`config.mk`:
```
export PLATFORM = ihp-sg13g2
export DESIGN_NAME = wb_queue
export DESIGN_NICKNAME = d
export VERILOG_FILES = /design/src/rtl/wb_queue.sv
export SDC_FILE = /design/constraint.sdc
export NUM_CORES = 1
export LEC_CHECK = 0
export ABC_AREA = 1
export BUFFER_PORTS_ARGS = -buffer_cell sg13g2_buf_2
export CAP_MARGIN = 20
export CORE_MARGIN = 30
export CORE_UTILIZATION = 55
export CTS_BUF_LIST = sg13g2_buf_4
export DETAILED_ROUTE_END_ITERATION = 10
export GPL_TIMING_DRIVEN = 0
export PLACE_DENSITY = 0.74
export SYNTH_ARGS = -nofsm -noshare
export SYNTH_HDL_FRONTEND = slang
export SYNTH_SLANG_ARGS = --single-unit
export TNS_END_PERCENT = 10
```
`constraint.sdc`:
```
create_clock -name clk -period 2.1 [get_ports clk]
set_input_delay 0.315 -clock clk [delete_from_list [all_inputs] [get_ports clk]]
set_output_delay 0.315 -clock clk [all_outputs]
set_load 0.05 [all_outputs]
```
`src/rtl/wb_queue.sv`:
```
// Write-back sequencer: buffers execute/memory results in order and drives the 8x20 register file write port.
// Latency: with an empty queue and hold low, a result accepted at edge N is on the write port during cycle N..N+1.
// Backpressure: wb_ready = (count < DEPTH), taken from registered state only; hold pauses draining but not accepting.
//
// Ports: clk/rst (synchronous, active-high); wb_valid/wb_ready/wb_reg/wb_data producer handshake;
//        hold pauses the output stage; reg_write/write_register/write_data registered RF write port;
//        lookup_reg -> lookup_hit/lookup_data combinational youngest-first pending-write search;
//        count = FIFO occupancy, not counting the output stage.
module wb_queue #(
    parameter int DEPTH  = 4,
    parameter int DATA_W = 20,
    parameter int ADDR_W = 3
) (
    input  logic                   clk,
    input  logic                   rst,
    input  logic                   wb_valid,
    output logic                   wb_ready,
    input  logic [ADDR_W-1:0]      wb_reg,
    input  logic [DATA_W-1:0]      wb_data,
    input  logic                   hold,
    output logic                   reg_write,
    output logic [ADDR_W-1:0]      write_register,
    output logic [DATA_W-1:0]      write_data,
    input  logic [ADDR_W-1:0]      lookup_reg,
    output logic                   lookup_hit,
    output logic [DATA_W-1:0]      lookup_data,
    output logic [$clog2(DEPTH):0] count
);
    localparam int PTR_W = $clog2(DEPTH);
    localparam int CNT_W = PTR_W + 1;

    // FIFO storage; contents deliberately not reset, validity comes from count_q.
    logic [ADDR_W-1:0] reg_mem_q [DEPTH];
    logic [DATA_W-1:0] dat_mem_q [DEPTH];

    logic [PTR_W-1:0]  wr_ptr_q, wr_ptr_d;
    logic [PTR_W-1:0]  rd_ptr_q, rd_ptr_d;
    logic [CNT_W-1:0]  count_q, count_d;
    logic              rw_q, rw_d;
    logic [ADDR_W-1:0] wreg_q, wreg_d;
    logic [DATA_W-1:0] wdat_q, wdat_d;

    logic              xfer;
    logic              fifo_nonempty;
    logic              pop;
    logic              push;
    logic [PTR_W-1:0]  idx;

    assign wb_ready      = (count_q < CNT_W'(DEPTH));
    assign xfer          = wb_valid && wb_ready;
    assign fifo_nonempty = (count_q != '0);
    assign pop           = !hold && fifo_nonempty;
    // An accepted result skips the FIFO only when the output stage can take it
    // directly and nothing older is waiting; otherwise it is queued.
    assign push          = xfer && (hold || fifo_nonempty);

    always_comb begin
        wr_ptr_d = wr_ptr_q;
        rd_ptr_d = rd_ptr_q;
        count_d  = count_q;
        rw_d     = 1'b0;
        wreg_d   = wreg_q;
        wdat_d   = wdat_q;

        if (pop) begin
            rw_d     = 1'b1;
            wreg_d   = reg_mem_q[rd_ptr_q];
            wdat_d   = dat_mem_q[rd_ptr_q];
            rd_ptr_d = rd_ptr_q + 1'b1;
        end else if (!hold && xfer) begin
            rw_d   = 1'b1;
            wreg_d = wb_reg;
            wdat_d = wb_data;
        end

        if (push) begin
            wr_ptr_d = wr_ptr_q + 1'b1;
        end

        if (push && !pop) begin
            count_d = count_q + 1'b1;
        end else if (pop && !push) begin
            count_d = count_q - 1'b1;
        end
    end

    always_ff @(posedge clk) begin
        if (rst) begin
            wr_ptr_q <= '0;
            rd_ptr_q <= '0;
            count_q  <= '0;
            rw_q     <= 1'b0;
            wreg_q   <= '0;
            wdat_q   <= '0;
        end else begin
            wr_ptr_q <= wr_ptr_d;
            rd_ptr_q <= rd_ptr_d;
            count_q  <= count_d;
            rw_q     <= rw_d;
            wreg_q   <= wreg_d;
            wdat_q   <= wdat_d;
        end
    end

    always_ff @(posedge clk) begin
        if (push) begin
            reg_mem_q[wr_ptr_q] <= wb_reg;
            dat_mem_q[wr_ptr_q] <= wb_data;
        end
    end

    // Walk oldest to youngest (output stage first, then head..tail-1) so the
    // last match, i.e. the youngest pending write, is what remains.
    always_comb begin
        lookup_hit  = 1'b0;
        lookup_data = '0;
        idx         = rd_ptr_q;
        if (rw_q && (wreg_q == lookup_reg)) begin
            lookup_hit  = 1'b1;
            lookup_data = wdat_q;
        end
        for (int k = 0; k < DEPTH; k++) begin
            idx = rd_ptr_q + PTR_W'(k);
            if ((CNT_W'(k) < count_q) && (reg_mem_q[idx] == lookup_reg)) begin
                lookup_hit  = 1'b1;
                lookup_data = dat_mem_q[idx];
            end
        end
    end

    assign reg_write      = rw_q;
    assign write_register = wreg_q;
    assign write_data     = wdat_q;
    assign count          = count_q;

endmodule
```
`ihp-sg13g2_excerpts/config.mk`:
```
# Some lines of ihp-sg13g2/config.mk
# A value set with ?= is a default, which the design's own settings replace.
export DONT_USE_CELLS += \
sg13g2_lgcp_1 \
sg13g2_sighold \
sg13g2_slgcp_1 \
sg13g2_dfrbp_2
export IO_PLACER_V ?= Metal2
export IO_PLACER_H ?= Metal3
export CORE_MARGIN ?= 17.5
export PLACE_DENSITY ?= 0.65
export MIN_ROUTING_LAYER    ?= Metal2
export MAX_ROUTING_LAYER    ?= Metal5
```
`ihp-sg13g2_excerpts/tech.lef`:
```
# Some lines of ihp-sg13g2/lef/sg13g2_tech.lef
LAYER Metal2
  TYPE ROUTING ;
  DIRECTION VERTICAL ;
  PITCH 0.48 ;
  WIDTH 0.20 ;
END Metal2
LAYER Metal3
  TYPE ROUTING ;
  DIRECTION HORIZONTAL ;
  PITCH 0.42 ;
  WIDTH 0.20 ;
END Metal3
LAYER Metal4
  TYPE ROUTING ;
  DIRECTION VERTICAL ;
  PITCH 0.48 ;
  WIDTH 0.20 ;
END Metal4
LAYER Metal5
  TYPE ROUTING ;
  DIRECTION HORIZONTAL ;
  PITCH 0.42 ;
  WIDTH 0.20 ;
END Metal5
# Some lines of ihp-sg13g2/lef/sg13g2_stdcell.lef
SITE CoreSite
  CLASS CORE ;
  SIZE 0.48 BY 3.78 ;
END CoreSite
```
`ihp-sg13g2_excerpts/setRC.tcl`:
```
# Some lines of ihp-sg13g2/setRC.tcl
# kohm/um and pF/um, for estimates until the routed wires are extracted.
set_layer_rc -layer Metal2 -resistance 2.53519E-03 -capacitance 1.69121E-04
set_layer_rc -layer Metal3 -resistance 1.54329E-03 -capacitance 1.82832E-04
set_layer_rc -layer Metal4 -resistance 6.31424E-04 -capacitance 1.66454E-04
set_layer_rc -layer Metal5 -resistance 6.84051E-04 -capacitance 8.57431E-05
set_wire_rc -signal -resistance 2.07259E-03 -capacitance 1.73072E-04
set_wire_rc -clock -resistance 2.48603E-03 -capacitance 1.44812E-04
```
`ihp-sg13g2_excerpts/cells.lib`:
```
/* An excerpt, not the whole library; the values are those that the flow read. It holds, for a
   selection of cell families, the type with the most total area after synthesis of the first run.
   It also covers part of the worst setup path after layout of the first run. Delay tables are given
   for some arcs of that path, cut to the rows and columns near its slews and loads. Further tables
   are examples, with their first few index points only. Other cells, attributes and tables are
   omitted. */
/* ihp-sg13g2/lib/sg13g2_stdcell_typ_1p20V_25C.lib */
library (sg13g2_stdcell_typ_1p20V_25C) {
  delay_model : table_lookup;
  capacitive_load_unit (1,pf);
  leakage_power_unit : "1pW";
  time_unit : "1ns";
  voltage_unit : "1V";
  input_threshold_pct_fall : 50;
  input_threshold_pct_rise : 50;
  nom_temperature : 25;
  nom_voltage : 1.2;
  output_threshold_pct_fall : 50;
  output_threshold_pct_rise : 50;
  slew_lower_threshold_pct_fall : 20;
  slew_lower_threshold_pct_rise : 20;
  slew_upper_threshold_pct_fall : 80;
  slew_upper_threshold_pct_rise : 80;
  operating_conditions (sg13g2_stdcell_typ_1p20V_25C) {
    process : 1;
    temperature : 25;
    voltage : 1.2;
  }
  power_lut_template (POWER_7x7ds1) {
    variable_1 : input_transition_time;
    variable_2 : total_output_net_capacitance;
  }
  lu_table_template (TIMING_DELAY_7x7ds1) {
    variable_1 : input_net_transition;
    variable_2 : total_output_net_capacitance;
  }
  power_lut_template (passive_POWER_7x1ds1) {
    variable_1 : input_transition_time;
  }
  cell (sg13g2_a21oi_1) {
    area : 9.072;
    pin (Y) {
      direction : "output";
      function : "!((A1*A2)+B1)";
      max_capacitance : 0.3;
      timing () {
        related_pin : "A1";
        timing_sense : negative_unate;
        timing_type : combinational;
        cell_rise (TIMING_DELAY_7x7ds1) {
          index_1 ("0.0186, 0.0966");
          index_2 ("0.001, 0.0234");
          values ( \
            "0.0469102, 0.178703", \
            "0.0726478, 0.211162" \
          );
        }
      }
    }
    pin (A1) {
      direction : "input";
      capacitance : 0.00301392;
    }
    pin (A2) {
      direction : "input";
      capacitance : 0.00304949;
    }
    pin (B1) {
      direction : "input";
      capacitance : 0.00287829;
    }
  }
  cell (sg13g2_buf_16) {
    area : 45.36;
    pin (X) {
      direction : "output";
      function : "A";
      max_capacitance : 4.8;
      timing () {
        related_pin : "A";
        timing_sense : positive_unate;
        timing_type : combinational;
        cell_fall (TIMING_DELAY_7x7ds1) {
          index_1 ("0.0186, 0.0966, 0.174");
          index_2 ("0.001, 0.3744, 0.624");
          values ( \
            "0.0631229, 0.12956, 0.165312", \
            "0.100157, 0.167888, 0.203552", \
            "0.124746, 0.194519, 0.230303" \
          );
        }
      }
    }
    pin (A) {
      direction : "input";
      capacitance : 0.0170499;
    }
  }
  cell (sg13g2_dfrbpq_1) {
    area : 48.9888;
    cell_leakage_power : 510.516;
    pin (Q) {
      direction : "output";
      function : "IQ";
      max_capacitance : 0.3;
    }
    pin (CLK) {
      direction : "input";
      capacitance : 0.00276968;
      internal_power () {
        rise_power (passive_POWER_7x1ds1) {
          index_1 ("0.0186, 0.0966, 0.174");
          values ( \
            "0.0110468, 0.0106605, 0.0106869" \
          );
        }
      }
    }
    pin (D) {
      direction : "input";
      capacitance : 0.00141962;
    }
    pin (RESET_B) {
      direction : "input";
      capacitance : 0.00508666;
    }
    ff (IQ,IQN) {
      clear : "RESET_B'";
      clocked_on : "CLK";
      next_state : "D";
    }
  }
  cell (sg13g2_dfrbpq_2) {
    area : 50.8032;
    pin (Q) {
      direction : "output";
      function : "IQ";
      max_capacitance : 0.6;
      timing () {
        related_pin : "CLK";
        timing_sense : non_unate;
        timing_type : rising_edge;
        cell_fall (TIMING_DELAY_7x7ds1) {
          index_1 ("0.0186, 0.0966");
          index_2 ("0.001, 0.0468");
          values ( \
            "0.166796, 0.229169", \
            "0.204373, 0.266674" \
          );
        }
      }
    }
    pin (CLK) {
      direction : "input";
      capacitance : 0.00277906;
    }
    pin (D) {
      direction : "input";
      capacitance : 0.00142328;
    }
    pin (RESET_B) {
      direction : "input";
      capacitance : 0.00513072;
    }
    ff (IQ,IQN) {
      clear : "RESET_B'";
      clocked_on : "CLK";
      next_state : "D";
    }
  }
  cell (sg13g2_inv_1) {
    area : 5.4432;
    pin (Y) {
      direction : "output";
      function : "!(A)";
      max_capacitance : 0.3;
      timing () {
        related_pin : "A";
        timing_sense : negative_unate;
        timing_type : combinational;
        cell_rise (TIMING_DELAY_7x7ds1) {
          index_1 ("0.0186, 0.0966");
          index_2 ("0.001, 0.0234, 0.039");
          values ( \
            "0.0205647, 0.0848969, 0.128137", \
            "0.0398334, 0.127379, 0.172342" \
          );
        }
      }
    }
    pin (A) {
      direction : "input";
      capacitance : 0.00286745;
    }
  }
  cell (sg13g2_nand2_1) {
    area : 7.2576;
    cell_leakage_power : 81.2456;
    pin (Y) {
      direction : "output";
      function : "!(A*B)";
      max_capacitance : 0.3;
      timing () {
        related_pin : "A";
        timing_sense : negative_unate;
        timing_type : combinational;
        cell_fall (TIMING_DELAY_7x7ds1) {
          index_1 ("0.0966, 0.174");
          index_2 ("0.001, 0.0234");
          values ( \
            "0.0529312, 0.165599", \
            "0.0657727, 0.201198" \
          );
        }
      }
      internal_power () {
        related_pin : "B";
        rise_power (POWER_7x7ds1) {
          index_1 ("0.0186, 0.0966");
          index_2 ("0.001, 0.0234, 0.039");
          values ( \
            "0.00191815, 0.00206323, 0.00203896", \
            "0.00176814, 0.00192937, 0.00193448" \
          );
        }
      }
    }
    pin (A) {
      direction : "input";
      capacitance : 0.00288593;
    }
    pin (B) {
      direction : "input";
      capacitance : 0.00297812;
    }
  }
  cell (sg13g2_nor2b_1) {
    area : 9.072;
    pin (Y) {
      direction : "output";
      function : "!(A+!B_N)";
      max_capacitance : 0.3;
      timing () {
        related_pin : "B_N";
        timing_sense : positive_unate;
        timing_type : combinational;
        cell_rise (TIMING_DELAY_7x7ds1) {
          index_1 ("0.0186, 0.0966");
          index_2 ("0.001, 0.0234, 0.039");
          values ( \
            "0.0718906, 0.203199, 0.292994", \
            "0.105429, 0.236985, 0.327056" \
          );
        }
      }
    }
    pin (A) {
      direction : "input";
      capacitance : 0.00292348;
    }
    pin (B_N) {
      direction : "input";
      capacitance : 0.00226593;
    }
  }
  cell (sg13g2_o21ai_1) {
    area : 9.072;
    cell_leakage_power : 126.64;
    pin (Y) {
      direction : "output";
      function : "!((A1+A2)*B1)";
      max_capacitance : 0.3;
    }
    pin (A1) {
      direction : "input";
      capacitance : 0.00337155;
    }
    pin (A2) {
      direction : "input";
      capacitance : 0.0033406;
    }
    pin (B1) {
      direction : "input";
      capacitance : 0.00320963;
    }
  }
}
```
; Use of the excerpt's cells after synthesis of the first run
[synth_cells_by_type]
columns = cell, n, total_area_um2
row1 = dfrbpq_1, 125, 6123.6
row2 = nand2_1, 351, 2547.4
row3 = o21ai_1, 191, 1732.8
row4 = a21oi_1, 108, 979.8
row5 = inv_1, 131, 713.1
row6 = nor2b_1, 4, 36.3
row7 = other types (18), 373, 3497.7
row8 = total, 1283, 15630.6

; Slew, load and delay along the final worst setup path of the first run
; Loads are pin plus wire capacitance. Wire resistance can move a delay away from a plain table lookup.
[layout_launch]
path_kind = register to output
launch_clock_arrival_ns = 0.3958
[layout_path_arcs]
columns = cell, pins, edge_in_out, wire_delay_in_ns, in_slew_ns, fanout, output_load_pF, cell_delay_ns, out_arrival_ns
row1 = dfrbpq_2, CLK->Q, rise->fall, 0.0000, 0.0384, 2, 0.0144, 0.1944, 0.5902
row2 = buf_8, A->X, fall->fall, 0.0002, 0.0351, 2, 0.0241, 0.0790, 0.6694
row3 = buf_16, A->X, fall->fall, 0.0003, 0.0247, 6, 0.0481, 0.0742, 0.7440
row4 = nand2_2, A->Y, fall->rise, 0.0007, 0.0246, 3, 0.0207, 0.0511, 0.7958
row5 = inv_4, A->Y, rise->fall, 0.0002, 0.0549, 3, 0.0136, 0.0330, 0.8290
row6 = buf_1, A->X, fall->fall, 0.0000, 0.0219, 2, 0.0116, 0.0800, 0.9090
row7 = a22oi_1, B2->Y, fall->rise, 0.0002, 0.0443, 2, 0.0146, 0.1398, 1.0490
row8 = nand2_1, A->Y, rise->fall, 0.0003, 0.1561, 1, 0.0072, 0.0985, 1.1478
row9 = a21oi_1, A1->Y, fall->rise, 0.0001, 0.0730, 1, 0.0072, 0.1026, 1.2506
row10 = nor2b_1, B_N->Y, rise->rise, 0.0002, 0.0858, 1, 0.0076, 0.1396, 1.3904
row11 = nand2b_1, B->Y, rise->fall, 0.0001, 0.0842, 2, 0.0110, 0.1041, 1.4946
row12 = inv_1, A->Y, fall->rise, 0.0002, 0.0797, 2, 0.0068, 0.0570, 1.5518
row13 = buf_2, A->X, rise->rise, 0.0001, 0.0455, 3, 0.0218, 0.1009, 1.6528
row14 = buf_4, A->X, rise->rise, 0.0003, 0.0548, 3, 0.0271, 0.1115, 1.7646
row15 = buf_8, A->X, rise->rise, 0.0006, 0.0436, 8, 0.0451, 0.0850, 1.8503
row16 = a21oi_1, A1->Y, rise->fall, 0.0007, 0.0354, 1, 0.0066, 0.0704, 1.9214
row17 = a21oi_2, A2->Y, fall->rise, 0.0001, 0.0589, 1, 0.0146, 0.1060, 2.0275
row18 = buf_8, A->X, rise->rise, 0.0002, 0.0885, 1, 0.0532, 0.1099, 2.1376
[layout_capture]
arrival_ns = 2.1388
t_required_ns = 1.7850
slack_ns = -0.3538

==> results of run 1 <==
logic make-up after synthesis:
| kind of cell | after synthesis |
|---|---|
| buffers and inverters | 227 |
| DFF | 125 |
| AOI/OAI and AO/OA | 377 |
| xor gates and xnor gates | 7 |
| other | 1 |
| and+or+nand+nor | 546 |
synth_stat cells:
library cell,count
nor2_1,69
nor2_2,4
o21ai_1,191
nand3_1,46
a221oi_1,18
tiehi,1
xnor2_1,5
buf_2,14
nand2b_1,28
a21oi_1,108
nand2_2,2
xor2_1,2
inv_1,131
nand2_1,351
dfrbpq_1,125
buf_4,5
nor2b_1,4
inv_2,3
nor3_1,20
and2_1,22
a21o_1,1
a22oi_1,59
buf_8,6
buf_1,68
power by group:
part,internal [W],switching [W]
clock,0.000854,0.000705
combinational,0.00141,0.00225
sequential,0.00420,0.000425
total,0.00647,0.00338
path summary, 6_finish.rpt:
kind                            depth (start not counted)            start  slack, ns           endpoint
worst max register to register                         29        flip-flop      -0.27  write_register[2]
worst min register to register                          2  reg_mem_q[1][0]       0.30    reg_mem_q[1][0]
worst min-delay path                                    2              rst       0.09          reg_write
worst max-delay path                                   17      rd_ptr_q[0]      -0.35     lookup_data[4]
per-stage QoR:
stage,power (W),hold WS (ns)
6_report,0.00985,0.0940
5_1_grt,0.0103,0.0398
4_1_cts,0.00960,0.0646
3_5_place_dp,0.00765,0.284
3_3_place_gp,0.00744,0.280
2_1_floorplan,0.00659,0.268
sequential cells by signal, indices dropped and copies added (netlist names), named ones only:
name,cells
dat_mem_q,80
reg_write,1
reg_mem_q,12
wr_ptr_q,2
write_data,20
write_register,3
count,3
rd_ptr_q,2
layout make-up:
type,instances,area share (%)
inverters,134,3.69
repair buffers,221,13.3
tie cells,125,4.44
multi-input cells,930,40.1
clock inverters,3,0.0800
clock buffers,49,3.48
plain buffers,92,4.88
flip-flops and latches,125,30.0
timing repair:
action	CTS	global route
pin swaps	31	20
setup endpoints to repair	21	27
setup buffers	51	6
resized for setup	208	24
worst max-delay path, stage by stage, from the launching register on:
cell	delay, ns
dfrbpq_2	0.19
buf_8	0.08
buf_16	0.07
nand2_2	0.05
inv_4	0.03
buf_1	0.08
a22oi_1	0.14
nand2_1	0.10
a21oi_1	0.10
nor2b_1	0.14
nand2b_1	0.10
inv_1	0.06
buf_2	0.10
buf_4	0.11
buf_8	0.09
a21oi_1	0.07
a21oi_2	0.11
buf_8	0.11
placed cells by master (no fill, tap or decap), drive strengths merged, types with 20 or more instances in the layout:
cell	synthesis	routed
buf	93	362
nand2	353	353
o21ai	191	191
inv	134	137
tiehi	1	125
dfrbpq	125	125
a21oi	108	108
nor2	73	73
a22oi	59	59
nand3	46	46
nand2b	28	28
and2	22	22
nor3	20	20
metal layers:
layer / part of all wire [%] / vias up
Metal1: - / 4996
Metal5: 1.1 / -
Metal3: 46 / 837
Metal2: 41 / 4891
Metal4: 12 / 57
==> metrics.yaml, run 1 <==
die:
  initial_core_util_pct: 55.9
  chipHeight_um: 229
  taps: 0
  ioPinCount: 79
  die_area_um2: 52300
  rows: 44
  coreArea_um2: 27900
  die_w_um: 229
run:
  max-cap-violations: 0
sta:
  drv_fanout: 1
  tns_ns: -6.96
  report.final.setup_viol: 22
  skew_ns: 0.0163
  worst_pin_slew_ns: 0.326
  fin_crit_sh_pct: 117
  drv_slew: 0
  hold_viol: 0
  max_freq_mhz: 408
  min_period_ns: 2.45
  rsz0062_at_grt: "yes"
  worst_slack_ns: -0.354
  slew_headroom_pct: 87.0
clock_network:
  cts_root_buf: "buf_4"
  clk_latency_ns: 0.40
  hold_buffers: 0
  clock-sinks: 125
  clockBufferDepth: 3
  clkTransAtPathRegs_ns: 0.04
  tritoncts: "built"
  cts-buffers-inserted: 49
  h-tree-depth: 5
yosys:
  synth_comb_area_leader: "simple AND/OR/NAND/NOR gates"
  ys_seq_area_share_pct: 39.2
  synth_xor_area_share_pct: 0.650
  ys_ff_latch: 125
  muxShareOfSynthArea_pct: 0
  syn_inst: 1283
  synth-warning-count: 1
  synth_compound_area_share_pct: 23.2
  synth_top_area_share_pct: 39.2
  synth.area.top_cells: "dfrbpq_1 (39%), nand2_1 (16%), o21ai_1 (11%), a21oi_1 (6.3%), inv_1 (4.6%)"
  netlist_area_um2: 15600
  avgSynthCellArea_um2: 12.2
  synth_simple_gate_area_share_pct: 26.9
  ys_types: 24
  synth_top_cell_by_area: "dfrbpq_1"
detailed_routing:
  routedWlPerCell_um: 30.8
  first_pass_iters: 5
  vias: 10800
  drt_iter0_markers: 937
  via_per_inst: 6.42
  drt-metal2-wl_mm: 21.3
  ant_nets: 0
  wl_metal4_mm: 6.00
  drc_errors: 0
  routed_wl_mm: 51.7
  wl_metal3_mm: 23.8
global_routing:
  grt_pass1_vias: 10100
  antenna_found_initial: 0
  metal2_usage_pct: 29.1
  grtUsageTotal_pct: 12.9
  grt_max_degree: 17
  grt_util_metal3_pct: 21.8
  busiest_layer: "Metal2"
  grt_overflow: 0
  groute.layer.metal4.usage_pct: 1.63
  grt_pass1_wl_mm: 74.8
critical_path:
  required_ns: 1.78
  arrival_ns: 2.14
  criticalPathCategory: "reg2out"
  cp-end-kind: "primary output"
  crit_fanout: 8
  start_kind: "flip-flop"
hold_path:
  hold_path.class: "in2reg"
cells_and_area:
  ff_latch_area_um2: 6130
  antenna_cells: 0
  drive_gt1_share_pct: 16.7
  final_cell_area_um2: 20400
  n_fill_cell: 1404
  fin_nets: 1708
  stdcell_count: 1679
  multi_input_area_um2: 8190
  fin_util_pct: 73.1
  syn_to_final_growth_pct: 30.6
run_status:
  status: "finished, violations left"
  failed_checks: "max-fanout violations, negative setup slack"
place:
  placed_area_um2: 17900
  pre_cts_slack_ns: -0.558
  gp_congestion: 0.541
  place_inst: 1578
  port_buffers: 78
  hpwl_mm: 39.8
power_and_ir_drop:
  p_leak_nw: 597
  p_per_area_nw_per_um2: 482
  ir_worst_vdd_uv: 18100
Note: power is estimated with default switching activity, not from simulation.
==> run 2, diff against run 1 <==
CTS_BUF_LIST = default   (was sg13g2_buf_4)
==> run 2 against run 1 <==
  * The run still ends with max-fanout violations, negative setup slack unresolved
  * Setup slack got worse by 0.10 ns
  * Routed wire length rose by 4.1%
  * Non-clock buffer count rose by 22
  * Sequential share of layout area fell by 1.4 points
  * Clock-buffer cell count did not move
  * Final cell count rose by 1.3%
  * Die area did not move
  * Final area rose by 4.9%
  * Via count rose by 2.7%
  * Critical endpoint is now lookup_data[16]
==> metrics.yaml, run 2 (synthesis gave the netlist of run 1 again) <==
detailed_routing:
  wl_metal4_mm: 7.40  # +23%
  routedWlPerCell_um: 31.6  # +2.8%
  first_pass_iters: 4  # -1
  vias: 11100  # +2.7%
  routed_wl_mm: 53.8  # +4.1%
  drt_iter0_markers: 1012  # +8.0%
  wl_metal3_mm: 23.9  # +0.54%
  drc_errors: 0  # unchanged
  drt-metal2-wl_mm: 21.5  # +1.1%
  ant_nets: 0  # unchanged
  via_per_inst: 6.51  # +1.3%
die:
  ioPinCount: 79  # unchanged
  coreArea_um2: 27900  # unchanged
  chipHeight_um: 229  # unchanged
  die_w_um: 229  # unchanged
  rows: 44  # unchanged
  initial_core_util_pct: 55.9  # unchanged
  taps: 0  # unchanged
  die_area_um2: 52300  # unchanged
cells_and_area:
  final_cell_area_um2: 21400  # +4.9%
  ff_latch_area_um2: 6130  # about the same
  antenna_cells: 0  # unchanged
  multi_input_area_um2: 8210  # +0.20%
  largest_register: "dat_mem_q"
  layout_commonest_cell: "nand2_1"
  drive_gt1_share_pct: 16.9  # +0.20 points
  largest_reg_flops: 80  # unchanged
  fin_nets: 1730  # +1.3%
  layout_common_cells: "nand2_1 (317), o21ai_1 (191), buf_1 (175), inv_1 (131), tiehi (125)"
  syn_to_final_growth_pct: 37.0
  fin_util_pct: 76.7  # +3.6 points
  n_fill_cell: 1295  # -7.8%
critical_path:
  criticalPathCategory: "reg2out"
  arrival_ns: 2.24  # +0.10 ns
  cp_slowest_stage_delay_ns: 0.19  # about the same
  slowest_stage: "dfrbpq_2"
  rr_worst_depth: 29  # unchanged
  cp-end-kind: "primary output"
  reg2reg_to: "write_register[2]"
  r2r_slack_ns: -0.30  # -0.03 ns
  crit_chain: "buf_8 > buf_16 > inv_1 > nor2_1 > a22oi_1 > nand2_1 > a21oi_1 > nor2b_1 > nand2b_1 > inv_1 > buf_1 > buf_4 > a21oi_1 > nand2_2 > nand2_2 > buf_8"
  required_ns: 1.78  # about the same
  crit_fanout: 8  # unchanged
  start_kind: "flip-flop"
sta:
  slew_headroom_pct: 87.4  # +0.38 points
  max_freq_mhz: 391  # -4.0%
  min_period_ns: 2.56  # +0.102 ns
  worst_slack_ns: -0.455  # -0.102 ns
  rsz0062_at_grt: "yes"
  worst_pin_slew_ns: 0.317  # -0.00957 ns
  report.final.setup_viol: 22  # unchanged
  hold_viol: 0  # unchanged
  drv_fanout: 1  # unchanged
  skew_ns: 0.00624  # -0.0100 ns
  drv_slew: 0  # unchanged
  fin_crit_sh_pct: 122  # +4.8 points
clock_network:
  hold_buffers: 0  # unchanged
  clkTransAtPathRegs_ns: 0.02  # -0.02 ns
  cts_root_buf: "buf_8"
  tritoncts: "built"
  clockBufferDepth: 3  # unchanged
  cts-buffers-inserted: 49  # unchanged
  clk_latency_ns: 0.38  # -0.02 ns
  h-tree-depth: 5  # unchanged
  clock-sinks: 125  # unchanged
power_and_ir_drop:
  p_per_area_nw_per_um2: 542  # +12%
  ir_worst_vdd_uv: 17000  # -6.1%
  p_leak_nw: 575  # -3.7%
place:
  placed_area_um2: 17900  # unchanged
  hpwl_mm: 39.8  # unchanged
  port_buffers: 78  # unchanged
  gp_congestion: 0.541  # unchanged
hold_path:
  min_to: "reg_write"
  hold_path.class: "in2reg"
  min_from: "rst"
  hold_depth: 2  # unchanged
run_status:
  status: "finished, violations left"
  failed_checks: "max-fanout violations, negative setup slack"
run:
  max-cap-violations: 0  # unchanged
global_routing:
  antenna_found_initial: 0  # unchanged
  grt_pass1_wl_mm: 77.8  # +4.0%
  grtUsageTotal_pct: 13.5  # +0.52 points
  grt_pass1_vias: 10400  # +2.8%
  grt_max_degree: 17  # unchanged
  grt_overflow: 0  # unchanged
run 2: worst max path at each step:
| stage | endpoint | cells past startpoint | from |
|---|---|---|---|
| 2_1_floorplan | lookup_data[15] | 13 | count[2] |
| 3_3_place_gp | lookup_data[9] | 15 | flip-flop |
| 3_5_place_dp | lookup_data[4] | 16 | rd_ptr_q[0] |
| 4_1_cts | lookup_data[18] | 18 | rd_ptr_q[0] |
| 5_1_grt | lookup_data[16] | 16 | rd_ptr_q[0] |
| 6_report | lookup_data[16] | 16 | rd_ptr_q[0] |
run 2: per-stage QoR:
| step | setup TNS [ns] | total power [W] | hold WS, ns | instances | worst slack, ns |
|---|---|---|---|---|---|
| 2_1_floorplan | 0 | 0.00659 | 0.268 | 1407 | 0.113 |
| 3_3_place_gp | -0.0389 | 0.00744 | 0.280 | 1485 | -0.0218 |
| 3_5_place_dp | -10.29 | 0.00765 | 0.284 | 1578 | -0.558 |
| 4_1_cts | -4.68 | 0.0113 | 0.0960 | 1697 | -0.244 |
| 5_1_grt | -10.58 | 0.0120 | 0.103 | 1701 | -0.539 |
| 6_report | -8.27 | 0.0116 | 0.121 | 1701 | -0.455 |
run 2: where the power goes:
| part | total [W] | internal (W) | switching [W] |
|---|---|---|---|
| Clock | 0.00323 | 0.00226 | 0.000974 |
| Combinational | 0.00373 | 0.00144 | 0.00229 |
| Sequential | 0.00464 | 0.00421 | 0.000430 |
| Total | 0.0116 | 0.00791 | 0.00370 |
run 2: repair_timing:
action,in CTS,in global routing
pin swaps,29,17
setup buffers,68,12
endpoints found under the setup margin,21,30
gates resized for setup,207,31
run 2: final cells by class:
| class | count | area share [%] |
|---|---|---|
| Sequential cell | 125 | 28.6 |
| Buffer | 91 | 4.68 |
| Timing Repair Buffer | 244 | 13.5 |
| Tie cell | 125 | 4.24 |
| Inverter | 134 | 3.52 |
| Clock buffer | 49 | 7.02 |
| Multi-Input combinational cell | 930 | 38.3 |
| Clock inverter | 3 | 0.0762 |
run 2: worst max-delay path, delay by kind of cell, from the launching register on:
| family | cells | cell delay, ns |
|---|---|---|
| compound gates | 3 | 0.40 |
| buf+inv | 7 | 0.68 |
| flops | 1 | 0.19 |
| simple gates | 6 | 0.59 |
run 2: per-layer routing:
metal   share of wire [%]  vias up  GRT usage, %
Metal5                1.7        -         0.388
Metal4                 14       66          1.89
Metal3                 45      973          21.7
Metal2                 40     4981          31.0
Metal1                  -     5047             -
==> run 3, diff against run 2 <==
PLACE_DENSITY = 0.77   (was 0.74)
clock period = 2.2 ns   (was 2.1 ns; I/O delays follow)
==> run 3 against run 2 <==
  * The flow still finishes with violations (max-fanout violations, negative setup slack)
  * Critical path type unchanged
  * Sequential cell count stayed put
  * Hold slack got worse by 0.016 ns
  * Non-clock buffer count fell by 20
  * Global-route usage down 0.35 points
  * Routed wire length down 0.92%
  * Clock skew shrank 0.0017 ns
  * Critical endpoint is now lookup_data[6]
  * Utilization is 0.41 points lower
  * Critical path depth up 5
==> metrics.yaml, run 3 (synthesis gave the netlist of run 1 again) <==
run_status:
  status: "finished, violations left"
  failed_checks: "max-fanout violations, negative setup slack"
global_routing:
  grt_pass1_vias: 10200  # -2.4%
  grt_max_degree: 17  # unchanged
  antenna_found_initial: 0  # unchanged
  grt_overflow: 0  # unchanged
  grtUsageTotal_pct: 13.1  # -0.35 points
  grt_pass1_wl_mm: 75.7  # -2.7%
cells_and_area:
  largest_reg_flops: 80  # unchanged
  fin_nets: 1710  # -1.2%
  largest_register: "dat_mem_q"
  syn_to_final_growth_pct: 36.3
  layout_commonest_cell: "nand2_1"
  antenna_cells: 0  # unchanged
  layout_common_cells: "nand2_1 (327), o21ai_1 (191), buf_1 (157), inv_1 (131), tiehi (125)"
  drive_gt1_share_pct: 16.9  # -0.037 points
critical_path:
  arrival_ns: 2.16  # -0.08 ns
  start_kind: "flip-flop"
  critPathMostFrequentCell: "nand2_1"
  cp_slowest_stage_delay_ns: 0.19  # about the same
  crit_fanout: 8  # unchanged
  required_ns: 1.87  # +0.09 ns
  slowest_stage: "dfrbpq_2"
  crit_chain: "buf_8 > buf_16 > nand2_2 > buf_1 > nand2_1 > buf_4 > nand2_1 > nand2_1 > nand2_1 > nand2_1 > nor2_2 > nand2_2 > buf_8 > buf_16 > buf_16 > buf_16 > nand3_1 > nand2_1 > nand2_2 > nand2_2 > buf_8"
  criticalPathCategory: "reg2out"
  cp-end-kind: "primary output"
die:
  die_w_um: 229  # unchanged
  die_area_um2: 52300  # unchanged
  coreArea_um2: 27900  # unchanged
  chipHeight_um: 229  # unchanged
  ioPinCount: 79  # unchanged
  initial_core_util_pct: 55.9  # unchanged
  taps: 0  # unchanged
  rows: 44  # unchanged
sta:
  fin_hold_ws_ns: 0.105  # -0.0160 ns
  slew_headroom_pct: 85.9  # -1.4 points
  rsz0062_at_grt: "yes"
  skew_ns: 0.00453  # -0.00171 ns
  report.final.setup_viol: 22  # unchanged
  min_period_ns: 2.49
  worst_slack_ns: -0.289  # +0.166 ns
  drv_fanout: 1  # unchanged
  fin_crit_sh_pct: 113
  worst_pin_slew_ns: 0.352  # +0.0358 ns
  max_freq_mhz: 402
  hold_viol: 0  # unchanged
  drv_slew: 0  # unchanged
  tns_ns: -5.61  # +2.67 ns
detailed_routing:
  via_per_inst: 6.52  # +0.15%
  vias: 11000  # -1.0%
  routedWlPerCell_um: 31.7  # +0.26%
  drc_errors: 0  # unchanged
  first_pass_iters: 5  # +1
  drt_iter0_markers: 1129  # +12%
  ant_nets: 0  # unchanged
  routed_wl_mm: 53.3  # -0.92%
clock_network:
  clkTransAtPathRegs_ns: 0.03  # about the same
  tritoncts: "built"
  clock-sinks: 125  # unchanged
  cts_root_buf: "buf_8"
  clk_latency_ns: 0.37  # about the same
  h-tree-depth: 5  # unchanged
  cts-buffers-inserted: 49  # unchanged
  clockBufferDepth: 3  # unchanged
hold_path:
  hold_path.class: "in2reg"
power_and_ir_drop:
  p_per_area_nw_per_um2: 517  # -4.5%
  p_leak_nw: 599  # +4.2%
  ir_worst_vdd_uv: 32200  # +90%
  finalPower_w: 0.0110  # -5.0%
place:
  hpwl_mm: 38.8  # -2.5%
  gp_congestion: 0.541  # about the same
  port_buffers: 78  # unchanged
run:
  max-cap-violations: 0  # unchanged
==> run 3: layout make-up <==
class	instances	area, um2
clock buffers	49	1500
tie cells	125	907
multi-input cells	930	8220
plain buffers	92	1020
inverters	134	751
flip-flops and latches	125	6130
fillers	1221	6640
clock inverters	3	16.3
repair buffers	223	2750
==> run 3: final timing paths <==
check,startpoint,endpoint,slack [ns],depth (start not counted)
hold reg to reg,dat_mem_q[1][4],dat_mem_q[1][4],0.29,2
hold / removal,rst,reg_write,0.11,2
setup reg to reg,flip-flop,write_register[2],-0.20,28
setup / recovery,rd_ptr_q[0],lookup_data[6],-0.29,21
==> run 3: metal layers <==
| metal | wire length (um) | GRT usage, % |
|---|---|---|
| Metal2 | 21700 | 30.1 |
| Metal3 | 23700 | 21.1 |
| Metal4 | 7520 | 2.24 |
| Metal5 | 406 | 0.120 |
==> run 3: stage by stage <==
| step | cell area [um2] | cells | utilization (%) | setup WS, ns |
|---|---|---|---|---|
| floorplan | 16500 | 1407 | - | 0.198 |
| global placement | 17200 | 1485 | 61.7 | 0.0538 |
| detailed placement | 17900 | 1578 | 64.1 | -0.573 |
| CTS | 20900 | 1676 | 74.9 | -0.194 |
| global route | 21300 | 1681 | 76.2 | -0.423 |
| finish | 21300 | 1681 | 76.2 | -0.289 |
==> run 3: where the power goes <==
part           internal [W]  switching [W]  total, W
clock               0.00216       0.000916   0.00307
combinational       0.00133        0.00220   0.00353
sequential          0.00402       0.000394   0.00442
==> run 3: what timing repair did <==
item | in CTS | in global routing
hold buffers | 0 | 0
endpoints found under the setup margin | 21 | 22
setup buffers | 46 | 10
pin swaps | 28 | 19
resized for setup | 181 | 52
==> run 3: critical path, delay by kind of cell, from the launching register on <==
kind	cells	cell delay (ns)
DFF	1	0.19
buffers and inverters	9	0.80
and+or+nand+nor	12	0.78
